===== src/rtl/rom_arbiter.sv =====
// Two-requester arbiter for the boot/program ROM read port. Load wins on
// contention unless fetch has been starved; the returned word is registered.
module rom_arbiter #(
  parameter int                         ADDRESS_WIDTH = 32,
  parameter int                         DATA_WIDTH    = 32,
  parameter logic [ADDRESS_WIDTH-1:0]   BASE_ADDR     = 32'hBFC00000,
  parameter int                         ROM_BYTES     = 4096,
  parameter int                         STARVE_LIMIT  = 4
) (
  input  logic                     clk,
  input  logic                     rst_n,
  input  logic                     if_req,
  input  logic [ADDRESS_WIDTH-1:0] if_addr,
  output logic                     if_gnt,
  output logic                     if_rvalid,
  output logic [DATA_WIDTH-1:0]    if_rdata,
  output logic                     if_err,
  input  logic                     ld_req,
  input  logic [ADDRESS_WIDTH-1:0] ld_addr,
  output logic                     ld_gnt,
  output logic                     ld_rvalid,
  output logic [DATA_WIDTH-1:0]    ld_rdata,
  output logic                     ld_err,
  output logic [ADDRESS_WIDTH-1:0] rom_addr,
  input  logic [DATA_WIDTH-1:0]    rom_dout,
  output logic [3:0]               dbg_starve_cnt,
  output logic                     dbg_last_owner
);

  typedef enum logic {OWNER_IF = 1'b0, OWNER_LD = 1'b1} owner_t;

  localparam logic [3:0] LIMIT = 4'(STARVE_LIMIT);
  localparam logic [ADDRESS_WIDTH-1:0] LAST_ADDR =
    BASE_ADDR + ADDRESS_WIDTH'(ROM_BYTES - 4);

  // Handshake: a requester holds req with a stable address; gnt is issued
  // combinationally in the same cycle and rvalid follows exactly one cycle later.

  logic [3:0]            starve_q, starve_d;
  owner_t                last_owner_q, last_owner_d;
  logic                  if_rvalid_q, if_rvalid_d;
  logic                  if_err_q, if_err_d;
  logic [DATA_WIDTH-1:0] if_rdata_q, if_rdata_d;
  logic                  ld_rvalid_q, ld_rvalid_d;
  logic                  ld_err_q, ld_err_d;
  logic [DATA_WIDTH-1:0] ld_rdata_q, ld_rdata_d;
  logic                  gnt_err;
  logic [DATA_WIDTH-1:0] gnt_word;

  always_comb begin
    if_gnt = 1'b0;
    ld_gnt = 1'b0;
    if (rst_n) begin
      if (ld_req && (!if_req || (starve_q != LIMIT))) ld_gnt = 1'b1;
      else if (if_req)                                 if_gnt = 1'b1;
    end

    rom_addr = ld_gnt ? ld_addr : if_addr;
    gnt_err  = (rom_addr < BASE_ADDR) || (rom_addr > LAST_ADDR) ||
               (rom_addr[1:0] != 2'b00);
    gnt_word = gnt_err ? '0 : rom_dout;

    starve_d = starve_q;
    if (if_gnt || !if_req)              starve_d = '0;
    else if (ld_gnt && starve_q != LIMIT) starve_d = starve_q + 4'd1;

    last_owner_d = last_owner_q;
    if (if_gnt)      last_owner_d = OWNER_IF;
    else if (ld_gnt) last_owner_d = OWNER_LD;

    if_rvalid_d = if_gnt;
    if_err_d    = if_gnt & gnt_err;
    if_rdata_d  = if_gnt ? gnt_word : if_rdata_q;
    ld_rvalid_d = ld_gnt;
    ld_err_d    = ld_gnt & gnt_err;
    ld_rdata_d  = ld_gnt ? gnt_word : ld_rdata_q;
  end

  always_ff @(posedge clk) begin
    if (!rst_n) begin
      starve_q     <= '0;
      last_owner_q <= OWNER_IF;
      if_rvalid_q  <= 1'b0;
      if_err_q     <= 1'b0;
      if_rdata_q   <= '0;
      ld_rvalid_q  <= 1'b0;
      ld_err_q     <= 1'b0;
      ld_rdata_q   <= '0;
    end else begin
      starve_q     <= starve_d;
      last_owner_q <= last_owner_d;
      if_rvalid_q  <= if_rvalid_d;
      if_err_q     <= if_err_d;
      if_rdata_q   <= if_rdata_d;
      ld_rvalid_q  <= ld_rvalid_d;
      ld_err_q     <= ld_err_d;
      ld_rdata_q   <= ld_rdata_d;
    end
  end

  assign if_rvalid      = if_rvalid_q;
  assign if_err         = if_err_q;
  assign if_rdata       = if_rdata_q;
  assign ld_rvalid      = ld_rvalid_q;
  assign ld_err         = ld_err_q;
  assign ld_rdata       = ld_rdata_q;
  assign dbg_starve_cnt = starve_q;
  assign dbg_last_owner = last_owner_q;

  a_one_grant: assert property (@(posedge clk) !(if_gnt && ld_gnt));

endmodule


===== config.mk =====
export PLATFORM = asap7
export DESIGN_NAME = rom_arbiter
export DESIGN_NICKNAME = d
export VERILOG_FILES = /design/src/rtl/rom_arbiter.sv
export SDC_FILE = /design/constraint.sdc
export NUM_CORES = 1
export LEC_CHECK = 0
export BUFFER_PORTS_ARGS = -buffer_cell BUFx3_ASAP7_75t_R
export CAP_MARGIN = 20
export CORE_ASPECT_RATIO = 0.75
export CORE_MARGIN = 1
export CORE_UTILIZATION = 50
export CORNER = BC
export CTS_CLUSTER_DIAMETER = 10
export DETAILED_ROUTE_END_ITERATION = 6
export PLACE_DENSITY_LB_ADDON = 0.2
export SLEW_MARGIN = 20
export SYNTH_ARGS = -nofsm -noshare
export SYNTH_HDL_FRONTEND = slang
export SYNTH_SLANG_ARGS = --single-unit
export TNS_END_PERCENT = 5

===== constraint.sdc =====
# times in ps, capacitances in fF
create_clock -name clk -period 350 [get_ports clk]
set_clock_uncertainty 20 [all_clocks]
set_input_delay 17.5 -clock clk [delete_from_list [all_inputs] [get_ports clk]]
set_output_delay 17.5 -clock clk [all_outputs]
set_load 1 [all_outputs]

===== asap7_excerpts/config.mk =====
# Some lines of asap7/config.mk
# A value set with ?= is a default, which the design's own settings replace.
export DONT_USE_CELLS          = *x1p*_ASAP7* *xp*_ASAP7*
export DONT_USE_CELLS          += SDF* ICG*
export PLACE_DENSITY ?= 0.60
export MIN_ROUTING_LAYER       ?= M2
export MIN_CLK_ROUTING_LAYER   ?= M4
export MAX_ROUTING_LAYER       ?= M7

===== asap7_excerpts/tech.lef =====
# Some lines of asap7/lef/asap7_tech_1x_201209.lef
LAYER M2
  TYPE ROUTING ;
  DIRECTION HORIZONTAL ;
  WIDTH 0.018 ;
  PITCH 0.045 0.036 ;
END M2
LAYER M3
  TYPE ROUTING ;
  DIRECTION VERTICAL ;
  PITCH 0.036 ;
  WIDTH 0.018 ;
END M3
LAYER M4
  TYPE ROUTING ;
  DIRECTION HORIZONTAL ;
  PITCH 0.048 ;
  WIDTH 0.024 ;
END M4
LAYER M5
  TYPE ROUTING ;
  DIRECTION VERTICAL ;
  PITCH 0.048 ;
  WIDTH 0.024 ;
END M5
LAYER M6
  TYPE ROUTING ;
  DIRECTION HORIZONTAL ;
  PITCH 0.064 ;
  WIDTH 0.032 ;
END M6
LAYER M7
  TYPE ROUTING ;
  DIRECTION VERTICAL ;
  PITCH 0.064 ;
  WIDTH 0.032 ;
  TYPE ROUTING ;
  DIRECTION VERTICAL ;
END M7
# Some lines of asap7/lef/asap7sc7p5t_28_R_1x_220121a.lef
SITE asap7sc7p5t
  CLASS CORE ;
  SIZE 0.054 BY 0.270 ;
END asap7sc7p5t

===== asap7_excerpts/setRC.tcl =====
# Some lines of asap7/setRC.tcl
# kohm/um and fF/um, for estimates until the routed wires are extracted.
set_layer_rc -layer M2 -resistance 4.62311E-02 -capacitance 1.84542E-01
set_layer_rc -layer M3 -resistance 3.63251E-02 -capacitance 1.53955E-01
set_layer_rc -layer M4 -resistance 2.03083E-02 -capacitance 1.89434E-01
set_layer_rc -layer M5 -resistance 1.93005E-02 -capacitance 1.71593E-01
set_layer_rc -layer M6 -resistance 1.18619E-02 -capacitance 1.76146E-01
set_layer_rc -layer M7 -resistance 1.25311E-02 -capacitance 1.47030E-01
set_wire_rc -signal -resistance 3.23151E-02 -capacitance 1.73323E-01
set_wire_rc -clock -resistance 5.13971E-02 -capacitance 1.44549E-01

===== asap7_excerpts/cells.lib =====
/* Parts of the Liberty data used for synthesis and timing (excerpt, values as in the source).
   Cells: for some kinds of gate, the type with the most instances after synthesis (run 1). Some
   cells of the worst setup path after synthesis (run 1) are included. Some of that path's arcs have
   their delay table, with only the index points near the path's slews and loads. Of an arc's
   conditions, only those that set its delay on the path are kept. The other tables are samples, cut
   to their first index points. All files have the units and conditions of the first. Other cells,
   attributes and tables are omitted. */
/* asap7/lib/NLDM/asap7sc7p5t_AO_RVT_FF_nldm_211120.lib.gz */
library (asap7sc7p5t_AO_RVT_FF_nldm_211120) {
  delay_model : table_lookup;
  capacitive_load_unit (1,ff);
  leakage_power_unit : "1pW";
  time_unit : "1ps";
  voltage_unit : "1V";
  nom_temperature : 0;
  nom_voltage : 0.77;
  operating_conditions (PVT_0P77V_0C) {
    process : 1;
    temperature : 0;
    voltage : 0.77;
  }
  lu_table_template (delay_template_7x7_x1) {
    variable_1 : input_net_transition;
    variable_2 : total_output_net_capacitance;
  }
  power_lut_template (power_template_7x7_x1) {
    variable_1 : input_transition_time;
    variable_2 : total_output_net_capacitance;
  }
  cell (AO21x1_ASAP7_75t_R) {
    area : 0.08748;
    leakage_power () {
      value : 82.0151;
    }
    pin (Y) {
      direction : output;
      function : "(A1 * A2) + (B)";
      internal_power () {
        related_pin : "B";
        when : "(!A1 * !A2)";
        rise_power (power_template_7x7_x1) {
          index_1 ("5, 10");
          index_2 ("0.72, 1.44, 2.88");
          values ( \
            "0.124563, 0.130423, 0.135505", \
            "0.118582, 0.123404, 0.128664" \
          );
        }
      }
    }
    pin (A1) {
      direction : input;
      capacitance : 0.620008;
      rise_capacitance : 0.620008;
      fall_capacitance : 0.611597;
    }
    pin (A2) {
      direction : input;
      capacitance : 0.634173;
      rise_capacitance : 0.634173;
      fall_capacitance : 0.634001;
    }
    pin (B) {
      direction : input;
      capacitance : 0.634463;
      rise_capacitance : 0.626818;
      fall_capacitance : 0.634463;
    }
  }
  cell (AO31x2_ASAP7_75t_R) {
    area : 0.23328;
    pin (Y) {
      direction : output;
      function : "(A1 * A2 * A3) + (B)";
      timing () {
        related_pin : "A2";
        timing_sense : positive_unate;
        timing_type : combinational;
        cell_rise (delay_template_7x7_x1) {
          index_1 ("5, 10, 20");
          index_2 ("1.44, 2.88, 5.76");
          values ( \
            "15.7694, 18.3227, 22.7057", \
            "16.7558, 19.3087, 23.6916", \
            "18.6581, 21.2461, 25.6403" \
          );
        }
      }
    }
    pin (A1) {
      direction : input;
      capacitance : 1.23661;
      rise_capacitance : 1.22024;
      fall_capacitance : 1.23661;
    }
    pin (A2) {
      direction : input;
      capacitance : 1.15767;
      rise_capacitance : 1.15767;
      fall_capacitance : 1.15603;
    }
    pin (A3) {
      direction : input;
      capacitance : 1.1476;
      rise_capacitance : 1.1476;
      fall_capacitance : 1.14603;
    }
    pin (B) {
      direction : input;
      capacitance : 0.995971;
      rise_capacitance : 0.995971;
      fall_capacitance : 0.99529;
    }
  }
  cell (AOI22x1_ASAP7_75t_R) {
    area : 0.1458;
    pin (Y) {
      direction : output;
      function : "(!A1 * !B1) + (!A1 * !B2) + (!A2 * !B1) + (!A2 * !B2)";
      timing () {
        related_pin : "A2";
        timing_sense : negative_unate;
        timing_type : combinational;
        when : "(A1 * !B1 * B2)";
        cell_rise (delay_template_7x7_x1) {
          index_1 ("5, 10, 20, 40");
          index_2 ("1.44, 2.88");
          values ( \
            "10.314, 14.0665", \
            "11.6912, 15.4806", \
            "14.6556, 18.6225", \
            "18.8215, 23.9511" \
          );
        }
      }
    }
    pin (A1) {
      direction : input;
      capacitance : 1.19891;
      rise_capacitance : 1.19891;
      fall_capacitance : 1.18192;
    }
    pin (A2) {
      direction : input;
      capacitance : 1.33496;
      rise_capacitance : 1.33496;
      fall_capacitance : 1.33453;
    }
    pin (B1) {
      direction : input;
      capacitance : 1.10319;
      rise_capacitance : 1.10246;
      fall_capacitance : 1.10319;
    }
    pin (B2) {
      direction : input;
      capacitance : 1.24856;
      rise_capacitance : 1.23395;
      fall_capacitance : 1.24856;
    }
  }
}
/* asap7/lib/NLDM/asap7sc7p5t_INVBUF_RVT_FF_nldm_220122.lib.gz */
library (asap7sc7p5t_INVBUF_RVT_FF_nldm_211120) {
  lu_table_template (delay_template_7x7_x1) {
    variable_1 : input_net_transition;
    variable_2 : total_output_net_capacitance;
  }
  cell (BUFx12f_ASAP7_75t_R) {
    area : 0.26244;
    pin (Y) {
      direction : output;
      function : "A";
      timing () {
        related_pin : "A";
        timing_sense : positive_unate;
        timing_type : combinational;
        cell_rise (delay_template_7x7_x1) {
          index_1 ("5, 10, 20");
          index_2 ("5.76, 11.52, 23.04");
          values ( \
            "11.7695, 13.6289, 16.8438", \
            "13.2901, 15.1454, 18.3575", \
            "15.7783, 17.655, 20.8807" \
          );
        }
      }
    }
    pin (A) {
      direction : input;
      capacitance : 2.60175;
      rise_capacitance : 2.60175;
      fall_capacitance : 2.59691;
    }
  }
  cell (INVx1_ASAP7_75t_R) {
    area : 0.04374;
    leakage_power () {
      value : 32.6162;
    }
    pin (Y) {
      direction : output;
      function : "!A";
      timing () {
        related_pin : "A";
        timing_sense : negative_unate;
        timing_type : combinational;
        cell_fall (delay_template_7x7_x1) {
          index_1 ("5, 10, 20, 40");
          index_2 ("1.44, 2.88, 5.76");
          values ( \
            "6.37879, 9.72935, 16.3992", \
            "7.93671, 11.3697, 17.9746", \
            "10.1602, 14.3589, 21.2492", \
            "13.0167, 18.6943, 27.2499" \
          );
        }
      }
    }
    pin (A) {
      direction : input;
      capacitance : 0.683716;
      rise_capacitance : 0.683678;
      fall_capacitance : 0.683716;
    }
  }
}
/* asap7/lib/NLDM/asap7sc7p5t_OA_RVT_FF_nldm_211120.lib.gz */
library (asap7sc7p5t_OA_RVT_FF_nldm_211120) {
  cell (OA211x2_ASAP7_75t_R) {
    area : 0.11664;
    leakage_power () {
      value : 109.87;
    }
    pin (Y) {
      direction : output;
      function : "(A1 * B * C) + (A2 * B * C)";
    }
    pin (A1) {
      direction : input;
      capacitance : 0.541166;
      rise_capacitance : 0.536639;
      fall_capacitance : 0.541166;
    }
    pin (A2) {
      direction : input;
      capacitance : 0.570419;
      rise_capacitance : 0.570067;
      fall_capacitance : 0.570419;
    }
    pin (B) {
      direction : input;
      capacitance : 0.437017;
      rise_capacitance : 0.437017;
      fall_capacitance : 0.430291;
    }
    pin (C) {
      direction : input;
      capacitance : 0.447261;
      rise_capacitance : 0.447261;
      fall_capacitance : 0.439142;
    }
  }
}
/* asap7/lib/NLDM/asap7sc7p5t_SIMPLE_RVT_FF_nldm_211120.lib.gz */
library (asap7sc7p5t_SIMPLE_RVT_FF_nldm_250407) {
  lu_table_template (delay_template_7x7) {
    variable_1 : input_net_transition;
    variable_2 : total_output_net_capacitance;
  }
  cell (AND2x2_ASAP7_75t_R) {
    area : 0.08748;
    pin (Y) {
      direction : output;
      function : "(A * B)";
      timing () {
        related_pin : "B";
        timing_sense : positive_unate;
        timing_type : combinational;
        cell_rise (delay_template_7x7) {
          index_1 ("20, 40, 80");
          index_2 ("1.44, 2.88");
          values ( \
            "18.674, 21.1732", \
            "22.2, 24.7497", \
            "26.787, 29.3834" \
          );
        }
      }
    }
    pin (A) {
      direction : input;
      capacitance : 0.565527;
      rise_capacitance : 0.565527;
      fall_capacitance : 0.554236;
    }
    pin (B) {
      direction : input;
      capacitance : 0.577011;
      rise_capacitance : 0.576139;
      fall_capacitance : 0.577011;
    }
  }
  cell (AND3x1_ASAP7_75t_R) {
    area : 0.08748;
    cell_leakage_power : 64.4823;
    leakage_power () {
      value : 64.4823;
    }
    pin (Y) {
      direction : output;
      function : "(A * B * C)";
    }
    pin (A) {
      direction : input;
      capacitance : 0.653322;
      rise_capacitance : 0.652422;
      fall_capacitance : 0.653322;
    }
    pin (B) {
      direction : input;
      capacitance : 0.612447;
      rise_capacitance : 0.612447;
      fall_capacitance : 0.601276;
    }
    pin (C) {
      direction : input;
      capacitance : 0.645417;
      rise_capacitance : 0.645417;
      fall_capacitance : 0.633478;
    }
  }
  cell (OR5x1_ASAP7_75t_R) {
    area : 0.11664;
    pin (Y) {
      direction : output;
      function : "(A) + (B) + (C) + (D) + (E)";
      timing () {
        related_pin : "C";
        timing_sense : positive_unate;
        timing_type : combinational;
        cell_fall (delay_template_7x7) {
          index_1 ("10, 20, 40");
          index_2 ("0.72, 1.44");
          values ( \
            "30.6795, 33.8577", \
            "32.4741, 35.6496", \
            "35.7405, 38.9704" \
          );
        }
      }
    }
    pin (A) {
      direction : input;
      capacitance : 0.56734;
      rise_capacitance : 0.56734;
      fall_capacitance : 0.565436;
    }
    pin (B) {
      direction : input;
      capacitance : 0.522478;
      rise_capacitance : 0.511084;
      fall_capacitance : 0.522478;
    }
    pin (C) {
      direction : input;
      capacitance : 0.520474;
      rise_capacitance : 0.508527;
      fall_capacitance : 0.520474;
    }
    pin (D) {
      direction : input;
      capacitance : 0.52088;
      rise_capacitance : 0.508005;
      fall_capacitance : 0.52088;
    }
    pin (E) {
      direction : input;
      capacitance : 0.561649;
      rise_capacitance : 0.547954;
      fall_capacitance : 0.561649;
    }
  }
}
/* asap7/lib/NLDM/asap7sc7p5t_SEQ_RVT_FF_nldm_220123.lib */
library (asap7sc7p5t_SEQ_RVT_FF_nldm_220123) {
  lu_table_template (delay_template_7x7) {
    variable_1 : input_net_transition;
    variable_2 : total_output_net_capacitance;
  }
  power_lut_template (passive_power_template_7x1) {
    variable_1 : input_transition_time;
  }
  cell (DFFHQNx1_ASAP7_75t_R) {
    area : 0.2916;
    leakage_power () {
      value : 150.698;
    }
    pin (QN) {
      direction : output;
      function : "IQN";
      timing () {
        related_pin : "CLK";
        timing_sense : non_unate;
        timing_type : rising_edge;
        cell_rise (delay_template_7x7) {
          index_1 ("5, 10, 20");
          index_2 ("1.44, 2.88, 5.76, 11.52");
          values ( \
            "37.0862, 42.5329, 51.6495, 67.6078", \
            "38.6193, 44.0722, 53.2093, 69.1807", \
            "41.225, 46.6707, 55.7888, 71.7458" \
          );
        }
      }
    }
    pin (CLK) {
      direction : input;
      capacitance : 0.52201;
      rise_capacitance : 0.517449;
      fall_capacitance : 0.52201;
      internal_power () {
        when : "(!D * !QN)";
        fall_power (passive_power_template_7x1) {
          index_1 ("5, 10, 20");
          values ( \
            "0.729938, 0.724046, 0.718802" \
          );
        }
      }
    }
    pin (D) {
      direction : input;
      capacitance : 0.62135;
      rise_capacitance : 0.62135;
      fall_capacitance : 0.619256;
    }
    ff (IQN,IQNN) {
      clocked_on : "CLK";
      next_state : "!D";
    }
  }
}

# Use of the excerpt's cells after synthesis (run 1)
# synth_cells_by_type
cell,count,total_area_um2
INVx1,90,3.937
DFFHQNx1,73,21.287
AO21x1,56,4.899
AND3x1,39,3.412
AO31x2,34,7.932
AND2x2,33,2.887
OA211x2,32,3.732
BUFx12f,3,0.787
OR5x1,2,0.233
AOI22x1,1,0.146
types not in the excerpt (17),105,9.594
all cells,468,58.845

# Cell delays on the worst setup path before layout (run 1)
# Ideal clock, no wire load.
# synth_launch
path_type,reg2reg
launch_clk_at_ps,0.0
# synth_path_arcs
cell,arc,edge_in_out,in_slew_ps,fanout,load_fF,cell_delay_ps
DFFHQNx1,CLK -> QN,rise -> rise,0.0,5,4.02,44.6
AND2x2,B -> Y,rise -> rise,32.3,2,2.32,22.4
AO31x2,A2 -> Y,rise -> rise,11.6,2,2.02,18.1
INVx1,A -> Y,rise -> fall,11.4,4,2.36,10.5
OR5x1,C -> Y,fall -> fall,14.1,1,1.33,34.1
AOI22x1,A2 -> Y,fall -> rise,14.7,3,2.49,15.9
BUFx6f,A -> Y,rise -> rise,23.1,10,13.15,21.3
BUFx12f,A -> Y,rise -> rise,16.9,10,11.64,16.9
AO31x2,A2 -> Y,rise -> rise,10.7,1,0.62,15.4
# synth_path_end
arrival_time_ps,199.2
t_required_ps,314.8
path_slack_ps,115.6

==> reports/metrics.cfg, run 1 <==
[worst_setup_path]
rr_endpoint = ld_rdata[2]$_SDFFE_PN0P_
cp.required_ps = 369
cp-start-kind = flip-flop
setup.worst_path.start = dbg_starve_cnt[1]$_SDFFE_PP0P_
critPathMaxFanout = 66
worstRegToRegCells = 8
cp-end-kind = flip-flop
path_class = flip-flop to flip-flop
endpoint = ld_rdata[2]$_SDFFE_PN0P_
rr_startpoint = dbg_starve_cnt[1]$_SDFFE_PP0P_
crit_arrival_ps = 319
worst-r2r-setup-slack_ps = 50

[final_layout]
layout-drive-gt1-share = 0.607
final_cells = 861
final_util = 0.764
multiInputGateArea_um2 = 29.8
areaGrowthSynthToFinish_pct = 48.6
fin_nets = 889
fillCellCount = 541
insertedDiodeCount = 0
regArea_um2 = 21.3
final_area_um2 = 87.5

[clocking]
clock_path_buffers = 2
cts_setup_buffers = 0
cts_resized = 0
cts_tree = built
cts_buffers = 9
cts_sinks = 73
cts.htree.levels = 3
path_clk_slew_ps = 17
ctsHoldBuffers = 133
root_buffer = BUFx4
clk_latency_ps = 46

[route]
drt-pass1-iter-count = 4
drc = 0
wire_per_inst_um = 1.89
vias_per_cell = 6.43
antenna_left = 0
routed-via-count = 5538
wirelength_um = 1620
drt_iter0_markers = 100

[global_routing]
grt_max_degree = 67
grt_pass1_vias = 5648
grt.total_usage = 0.120
use_m4 = 0.0709
grtUsagem2 = 0.242
grt_pass1_wl_um = 2590
use_m3 = 0.234
gr-total-overflow = 0
busiest_layer = M2

[floorplan]
core_area_um2 = 115
die_w_um = 14.5
start_util = 0.514
rows = 34
die_y_um = 11.4
dieArea_um2 = 166
ios = 207

[timing]
setup_violations = 0
fmax_mhz = 3330
hold_viol_final = 0
drv_slew = 0
tightest_slew_ps = 144
layout_worst_path_cycle_share = 0.858
fin_setup_tns_ps = 0
slew_headroom = 0.549
fin_crit_ps = 300
rsz0062_at_grt = false

[logic_synthesis]
post_synth.cell_area_avg_um2 = 0.126
ys_seq_elements = 73
syn_nets = 568
synth.distinct_cells = 27
yosysTopAreaCellShare = 0.362
netlist_top_cells_count = INVx1 (90), DFFHQNx1 (73), AO21x1 (56), AND3x1 (39), AO31x2 (34)
seq_area_frac_synth = 0.362
async_reset_ff_frac = 0
mappedNetlistArea_um2 = 58.8
synth_most_common_cell = INVx1
yosys_warnings = 1
synth-main-ff-cell = DFFHQNx1
netlist_instances = 468
synth.area.top_cells = DFFHQNx1 (36%), AO31x2 (13%), AO21x1 (8.3%)
yosys.area.top_type = DFFHQNx1

[pwr]
cellLeakagePower_nw = 59.3
power_density_mw_per_mm2 = 7450
ir_drop_mv = 2.50

[placement]
place_congestion = 0.580
place_inst = 713
placed_cell_area_um2 = 76.2
io_buffers = 206
hpwl_um = 1110

[run_status]
status = complete, no violations

[worst_hold_path]
min_from = rst_n
hold_path_class = input pin to flip-flop

[flow_run]
maxCapViolations = 0

[metrics by stage]
| step | total power [W] | hold slack [ps] | worst slack (ps) |
|---|---|---|---|
| detailed placement | 0.000433 | 11.6 | 64.1 |
| global route | 0.000667 | 3.57 | 42.1 |
| finish | 0.000652 | 3.63 | 49.7 |
| floorplan | 0.000371 | -0.745 | 116 |
| CTS | 0.000653 | 0.350 | 55.5 |
| global placement | 0.000432 | 11.4 | 65.5 |
[cells by family after synthesis]
logic type                synth area share
AOI/OAI and AO/OA                    0.310
xor gates and xnor gates           0.00545
buffers and inverters                0.132
DFF                                  0.362
and+or+nand+nor                      0.191
[worst max-delay path, stage by stage (launching register included)]
cell,delay [ps]
DFFHQNx1,50
AND2x2,24
AO31x2,16
BUFx3,33
OR5x1,40
AOI22x1,14
BUFx6f,36
AO31x2,26
BUFx2,13
[layout make-up]
| type | instances | area share |
|---|---|---|
| Multi-Input combinational cell | 264 | 0.341 |
| Clock inverter | 4 | 0.00383 |
| Timing Repair Buffer | 350 | 0.330 |
| Sequential cell | 73 | 0.243 |
| Tap cell | 68 | 0.0227 |
| Inverter | 91 | 0.0457 |
| Clock buffer | 11 | 0.0140 |
[report_power, final]
| group | switching (W) | leakage (nW) | total (W) | internal, W |
|---|---|---|---|---|
| logic | 0.0000516 | 46.1 | 0.000132 | 0.0000800 |
| registers | 0.000000856 | 12.0 | 0.000315 | 0.000314 |
| clock network | 0.000114 | 1.20 | 0.000205 | 0.0000913 |
| total | 0.000166 | 59.3 | 0.000652 | 0.000485 |
[cell usage in the layout, fill, tap and decap left out, drive strengths merged, types with 6 or more instances in the layout]
cell	Yosys	final
OR4	6	6
INV	91	95
AND3	39	39
BUF	40	361
OA211	32	32
AO21	66	66
DFFHQN	73	73
AND2	34	34
NOR2	32	32
AO31	34	34
[registers in the layout (all words and copies together) (netlist names)]
signal / flops
if_rdata: 32
ld_rdata: 32
dbg_starve_cnt: 4
dbg_last_owner: 1
if_err: 1
if_rvalid: 1
ld_err: 1
ld_rvalid: 1
[worst min-delay path by stage]
stage | slack [ps] | depth (start not counted) | endpoint
floorplan | -0.7 | 1 | ld_rdata[0]$_SDFFE_PN0P_
global placement | 11 | 2 | ld_rdata[7]$_SDFFE_PN0P_
detailed placement | 12 | 2 | ld_rdata[8]$_SDFFE_PN0P_
CTS | 0.4 | 3 | if_rvalid$_SDFF_PN0_
global route | 4 | 3 | if_rvalid$_SDFF_PN0_
finish | 4 | 3 | if_rvalid$_SDFF_PN0_
[layer usage]
metal  up-vias  wire length (um)
M6           0                 0
M3         421               722
M2        2805               564
M4         122               229
M5           0               107
M7           -                 0
M1        2190                 -
Power figures use the tool's default switching activity.
==> inputs of run 2 (changes only) <==
- RECOVER_POWER: default -> 100
- SLEW_MARGIN: 20 -> 0
==> reports/metrics.cfg, run 2 (synthesis gave the netlist of run 1 again) <==
[pwr]
ir_drop_mv = 2.50  ; about the same
power_density_mw_per_mm2 = 7530  ; +1.0%
cellLeakagePower_nw = 56.0  ; -5.5%

[worst_setup_path]
path_class = flip-flop to flip-flop
cp-start-kind = flip-flop
cp-end-kind = flip-flop
critPathMaxFanout = 66  ; unchanged
worstRegToRegCells = 8  ; unchanged
rr_endpoint = ld_rdata[7]$_SDFFE_PN0P_
worst-r2r-setup-slack_ps = 32  ; -18 ps
rr_startpoint = dbg_starve_cnt[1]$_SDFFE_PP0P_
crit_arrival_ps = 338  ; +18 ps
cp.required_ps = 370  ; about the same

[final_layout]
fin_nets = 889  ; unchanged
final_cells = 861  ; unchanged
layout_commonest_cell = BUFx2
regArea_um2 = 21.3  ; unchanged
multiInputGateArea_um2 = 29.8  ; unchanged
areaGrowthSynthToFinish_pct = 45.9
fillCellCount = 604  ; +12%
final_area_um2 = 85.8  ; -1.9%
insertedDiodeCount = 0  ; unchanged
layout-drive-gt1-share = 0.605  ; -0.00126
final_cell_mix = BUFx2 (244), BUFx3 (104), INVx1 (91)

[clocking]
cts_setup_buffers = 0  ; unchanged
cts.htree.levels = 3  ; unchanged
root_buffer = BUFx4
cts_buffers = 9  ; unchanged
cts_sinks = 73  ; unchanged
path_clk_slew_ps = 18  ; about the same
cts_tree = built
clock_path_buffers = 2  ; unchanged
clk_latency_ps = 47  ; about the same

[floorplan]
start_util = 0.514  ; unchanged
ios = 207  ; unchanged
dieArea_um2 = 166  ; unchanged
rows = 34  ; unchanged
die_y_um = 11.4  ; unchanged
core_area_um2 = 115  ; unchanged
die_w_um = 14.5  ; unchanged

[route]
antenna_left = 0  ; unchanged
drt-pass1-iter-count = 4  ; unchanged
vias_per_cell = 6.52  ; +1.4%
drc = 0  ; unchanged
wire_per_inst_um = 1.90  ; +0.68%
drt_iter0_markers = 91  ; -9.0%
routed-via-count = 5615  ; +1.4%
wirelength_um = 1630  ; +0.68%

[timing]
layout_worst_path_cycle_share = 0.908  ; +0.0505
fmax_mhz = 3140  ; -5.6%
setup_violations = 0  ; unchanged
tightest_slew_ps = 144  ; -0.0132 ps
fin_setup_tns_ps = 0  ; unchanged
rsz0062_at_grt = false
fin_crit_ps = 318  ; +17.7 ps
slew_headroom = 0.549  ; about the same
drv_slew = 0  ; unchanged
hold_viol_final = 0  ; unchanged

[global_routing]
grt_pass1_wl_um = 2590  ; unchanged
gr-total-overflow = 0  ; unchanged
grt.total_usage = 0.120  ; unchanged
grt_pass1_vias = 5648  ; unchanged
grt_max_degree = 67  ; unchanged

[placement]
place_inst = 713  ; unchanged
placed_cell_area_um2 = 76.2  ; unchanged
io_buffers = 206  ; unchanged
hpwl_um = 1110  ; unchanged
place_congestion = 0.580  ; unchanged

[worst_hold_path]
min_from = rst_n
holdPathStages = 3  ; unchanged
hold_path_class = input pin to flip-flop
hold_end = if_rvalid$_SDFF_PN0_

[flow_run]
maxCapViolations = 0  ; unchanged

[run_status]
status = complete, no violations

[run 2: per-layer routing]
layer | GRT usage | wire (um)
M2 | 0.242 | 556
M5 | 0.0435 | 99
M4 | 0.0709 | 244
M7 | 0 | 0
M6 | 0 | 0
M3 | 0.234 | 733
[run 2: what timing repair did]
action / CTS / global route
endpoints found under the hold margin: 70 / 0
gates resized for setup: 0 / 0
hold buffers: 133 / 0
[run 2: per-stage QoR]
step	util	hold WS, ps	total power (W)	setup slack, ps
final	0.750	4.00	0.000646	32.0
after global routing	0.750	3.57	0.000661	25.3
after CTS	0.764	0.350	0.000653	55.5
after detailed placement	0.666	11.6	0.000433	64.1
after global placement	0.666	11.4	0.000432	65.5
after floorplan	-	-0.745	0.000371	116
[run 2: critical path, cell delays in order (launching register included)]
cell and delay [ps]:
DFFHQNx1 50, AND2x2 24, AO31x2 16, BUFx2 44
OR5x1 43, AOI22x1 14, BUFx6f 37, AO31x2 26
BUFx2 13
[run 2: where the power goes]
group          switching (W)  leakage, nW  internal, W
clock               0.000114         1.20    0.0000913
combinational      0.0000511         42.8    0.0000748
sequential       0.000000854         12.0     0.000314
total               0.000166         56.0     0.000480
[run 2: final cells by class]
class                      count  share of cell area
multi-input combinational    264               0.347
timing repair buffer         350               0.317
sequential                    73               0.248
inverter                      91              0.0464
tap                           68              0.0231
clock buffer                  11              0.0143
clock inverter                 4             0.00391
[run 2: how the worst max path moves through the flow]
stage	slack [ps]	end	startpoint
floorplan	116	ld_rdata[22]$_SDFFE_PN0P_	dbg_starve_cnt[1]$_SDFFE_PP0P_
global placement	65	ld_rdata[7]$_SDFFE_PN0P_	rst_n
detailed placement	64	ld_rdata[7]$_SDFFE_PN0P_	rst_n
CTS	56	ld_rdata[7]$_SDFFE_PN0P_	dbg_starve_cnt[1]$_SDFFE_PP0P_
global route	25	ld_rdata[8]$_SDFFE_PN0P_	dbg_starve_cnt[1]$_SDFFE_PP0P_
finish	32	ld_rdata[7]$_SDFFE_PN0P_	dbg_starve_cnt[1]$_SDFFE_PP0P_
==> inputs of run 3 (changes only) <==
- CORE_UTILIZATION: 50 -> 54
- CTS_BUF_LIST: default -> BUFx4_ASAP7_75t_R
==> reports/metrics.cfg, run 3 (synthesis gave the netlist of run 1 again) <==
[worst_setup_path]
crit_arrival_ps = 360  ; +22 ps
path_class = flip-flop to flip-flop
worstRegToRegCells = 9  ; +1
cp-end-kind = flip-flop
cp.required_ps = 369  ; about the same
cp-start-kind = flip-flop
critPathMaxFanout = 66  ; unchanged

[floorplan]
core_area_um2 = 107  ; -6.7%
start_util = 0.551  ; +0.0370
rows = 33  ; -2.9%
die_w_um = 14.1  ; -3.3%
ios = 207  ; unchanged
die_y_um = 11.0  ; -3.1%
dieArea_um2 = 155  ; -6.3%

[clocking]
cts_resized = 0  ; unchanged
cts_buffers = 9  ; unchanged
cts_sinks = 73  ; unchanged
ctsHoldBuffers = 135  ; +1.5%
path_clk_slew_ps = 19  ; about the same
clk_latency_ps = 47  ; about the same
cts_tree = built
clock_path_buffers = 2  ; unchanged
cts.htree.levels = 3  ; unchanged
root_buffer = BUFx4
cts_setup_buffers = 0  ; unchanged

[pwr]
p_sw_frac = 0.267  ; +0.0100
cellLeakagePower_nw = 55.7  ; -0.59%
pwr-share-clk = 0.305  ; -0.013
power_switching_w = 0.000170  ; +2.1%
power_density_mw_per_mm2 = 7420  ; -1.5%
intPower_w = 0.000466  ; -3.1%
p_seq_frac = 0.496  ; +0.009
ir_drop_mv = 2.59  ; +3.6%
power.share.combinational = 0.200  ; +0.005

[route]
wire_per_inst_um = 1.93  ; +1.7%
wirelength_um = 1660  ; +1.6%
m2_length_um = 529  ; -4.9%
m4_length_um = 246  ; +0.82%
wl_m3_um = 793  ; +8.2%
drc = 0  ; unchanged
drt-pass1-iter-count = 4  ; unchanged
vias_per_cell = 6.57  ; +0.72%
drt_iter0_markers = 94  ; +3.3%
routed-via-count = 5649  ; +0.61%
antenna_left = 0  ; unchanged

[global_routing]
grt_max_degree = 67  ; unchanged
grt.total_usage = 0.130  ; +0.00937
grt_pass1_vias = 5521  ; -2.2%
grt_pass1_wl_um = 2610  ; +0.58%
gr-total-overflow = 0  ; unchanged

[timing]
setup_violations = 0  ; unchanged
drv_slew = 0  ; unchanged
tightest_slew_ps = 150  ; +5.41 ps
layout_worst_path_cycle_share = 0.974  ; +0.0652
fin_crit_ps = 341  ; +22.8 ps
slew_headroom = 0.532  ; -0.0169
hold_viol_final = 0  ; unchanged
fin_setup_tns_ps = 0  ; unchanged
fmax_mhz = 2930  ; -6.7%
rsz0062_at_grt = false

[run_status]
status = complete, no violations

[final_layout]
fin_nets = 889  ; unchanged
insertedDiodeCount = 0  ; unchanged
final_util = 0.802  ; +0.0520
final_cell_mix = BUFx2 (243), BUFx3 (105), INVx1 (91)
layout-drive-gt1-share = 0.606  ; about the same
final_area_um2 = 85.6  ; -0.25%
layout_commonest_cell = BUFx2
areaGrowthSynthToFinish_pct = 45.5

[placement]
hpwl_um = 1110  ; -0.47%
io_buffers = 206  ; unchanged
placed_cell_area_um2 = 75.9  ; -0.38%
place_congestion = 0.577  ; -0.53%

[flow_run]
maxCapViolations = 0  ; unchanged

[worst_hold_path]
holdPathStages = 5  ; +2
hold_path_class = input pin to flip-flop

run 3: changes by cell type in the layout (fill, tap and decap cells not counted), sizes merged:
cell,before,now
INV,95,97
BUF,361,360
run 3: layer usage:
| layer | vias to the layer above | share of wire | global-route usage |
|---|---|---|---|
| M1 | 2191 | - | - |
| M2 | 2862 | 0.32 | 0.253 |
| M3 | 471 | 0.48 | 0.262 |
| M4 | 125 | 0.15 | 0.0762 |
| M5 | 0 | 0.055 | 0.0447 |
| M6 | 0 | 0 | 0 |
| M7 | - | 0 | 0 |
run 3: worst max-delay path: stages (launching register included):
cell and delay, ps:
DFFHQNx1 52, AND2x2 23, AO31x2 34, INVx1 17
BUFx3 26, OR4x1 32, AOI22x1 13, BUFx6f 25
AO31x2 29, BUFx2 13
run 3: final timing paths:
kind	to	slack, ps	start
worst min register to register	dbg_last_owner$_SDFFE_PP0P_	17	dbg_last_owner$_SDFFE_PP0P_
worst max-delay path	ld_rdata[13]$_SDFFE_PN0P_	9	dbg_starve_cnt[1]$_SDFFE_PP0P_
worst min-delay path	dbg_starve_cnt[0]$_SDFFE_PP0P_	4	if_req
worst max register to register	ld_rdata[13]$_SDFFE_PN0P_	9	dbg_starve_cnt[1]$_SDFFE_PP0P_
run 3: metrics by stage:
step / power (W) / cells / hold WS (ps) / worst slack (ps)
2_1_floorplan: 0.000371 / 468 / -0.745 / 116
3_3_place_gp: 0.000432 / 709 / 11.4 / 47.1
3_5_place_dp: 0.000433 / 709 / 11.5 / 41.9
4_1_cts: 0.000641 / 860 / 3.05 / 33.0
5_1_grt: 0.000649 / 860 / 2.97 / 2.41
6_report: 0.000635 / 860 / 4.43 / 9.21
run 3: final cells by class:
type,instances,area [um^2]
multi-input cells,264,29.8
repair buffers,350,27.2
flip-flops and latches,73,21.3
fillers,535,21.2
inverters,91,3.98
well taps,66,1.92
clock buffers,10,1.02
clock inverters,6,0.437
run 3: power by group through the flow:
stage                     clock network (W)  registers, W   logic, W
final                              0.000193      0.000315   0.000127
after global routing               0.000203      0.000315   0.000132
after CTS                          0.000194      0.000315   0.000131
after detailed placement                  0      0.000327   0.000106
after global placement                    0      0.000327   0.000105
after floorplan                           0      0.000327  0.0000447
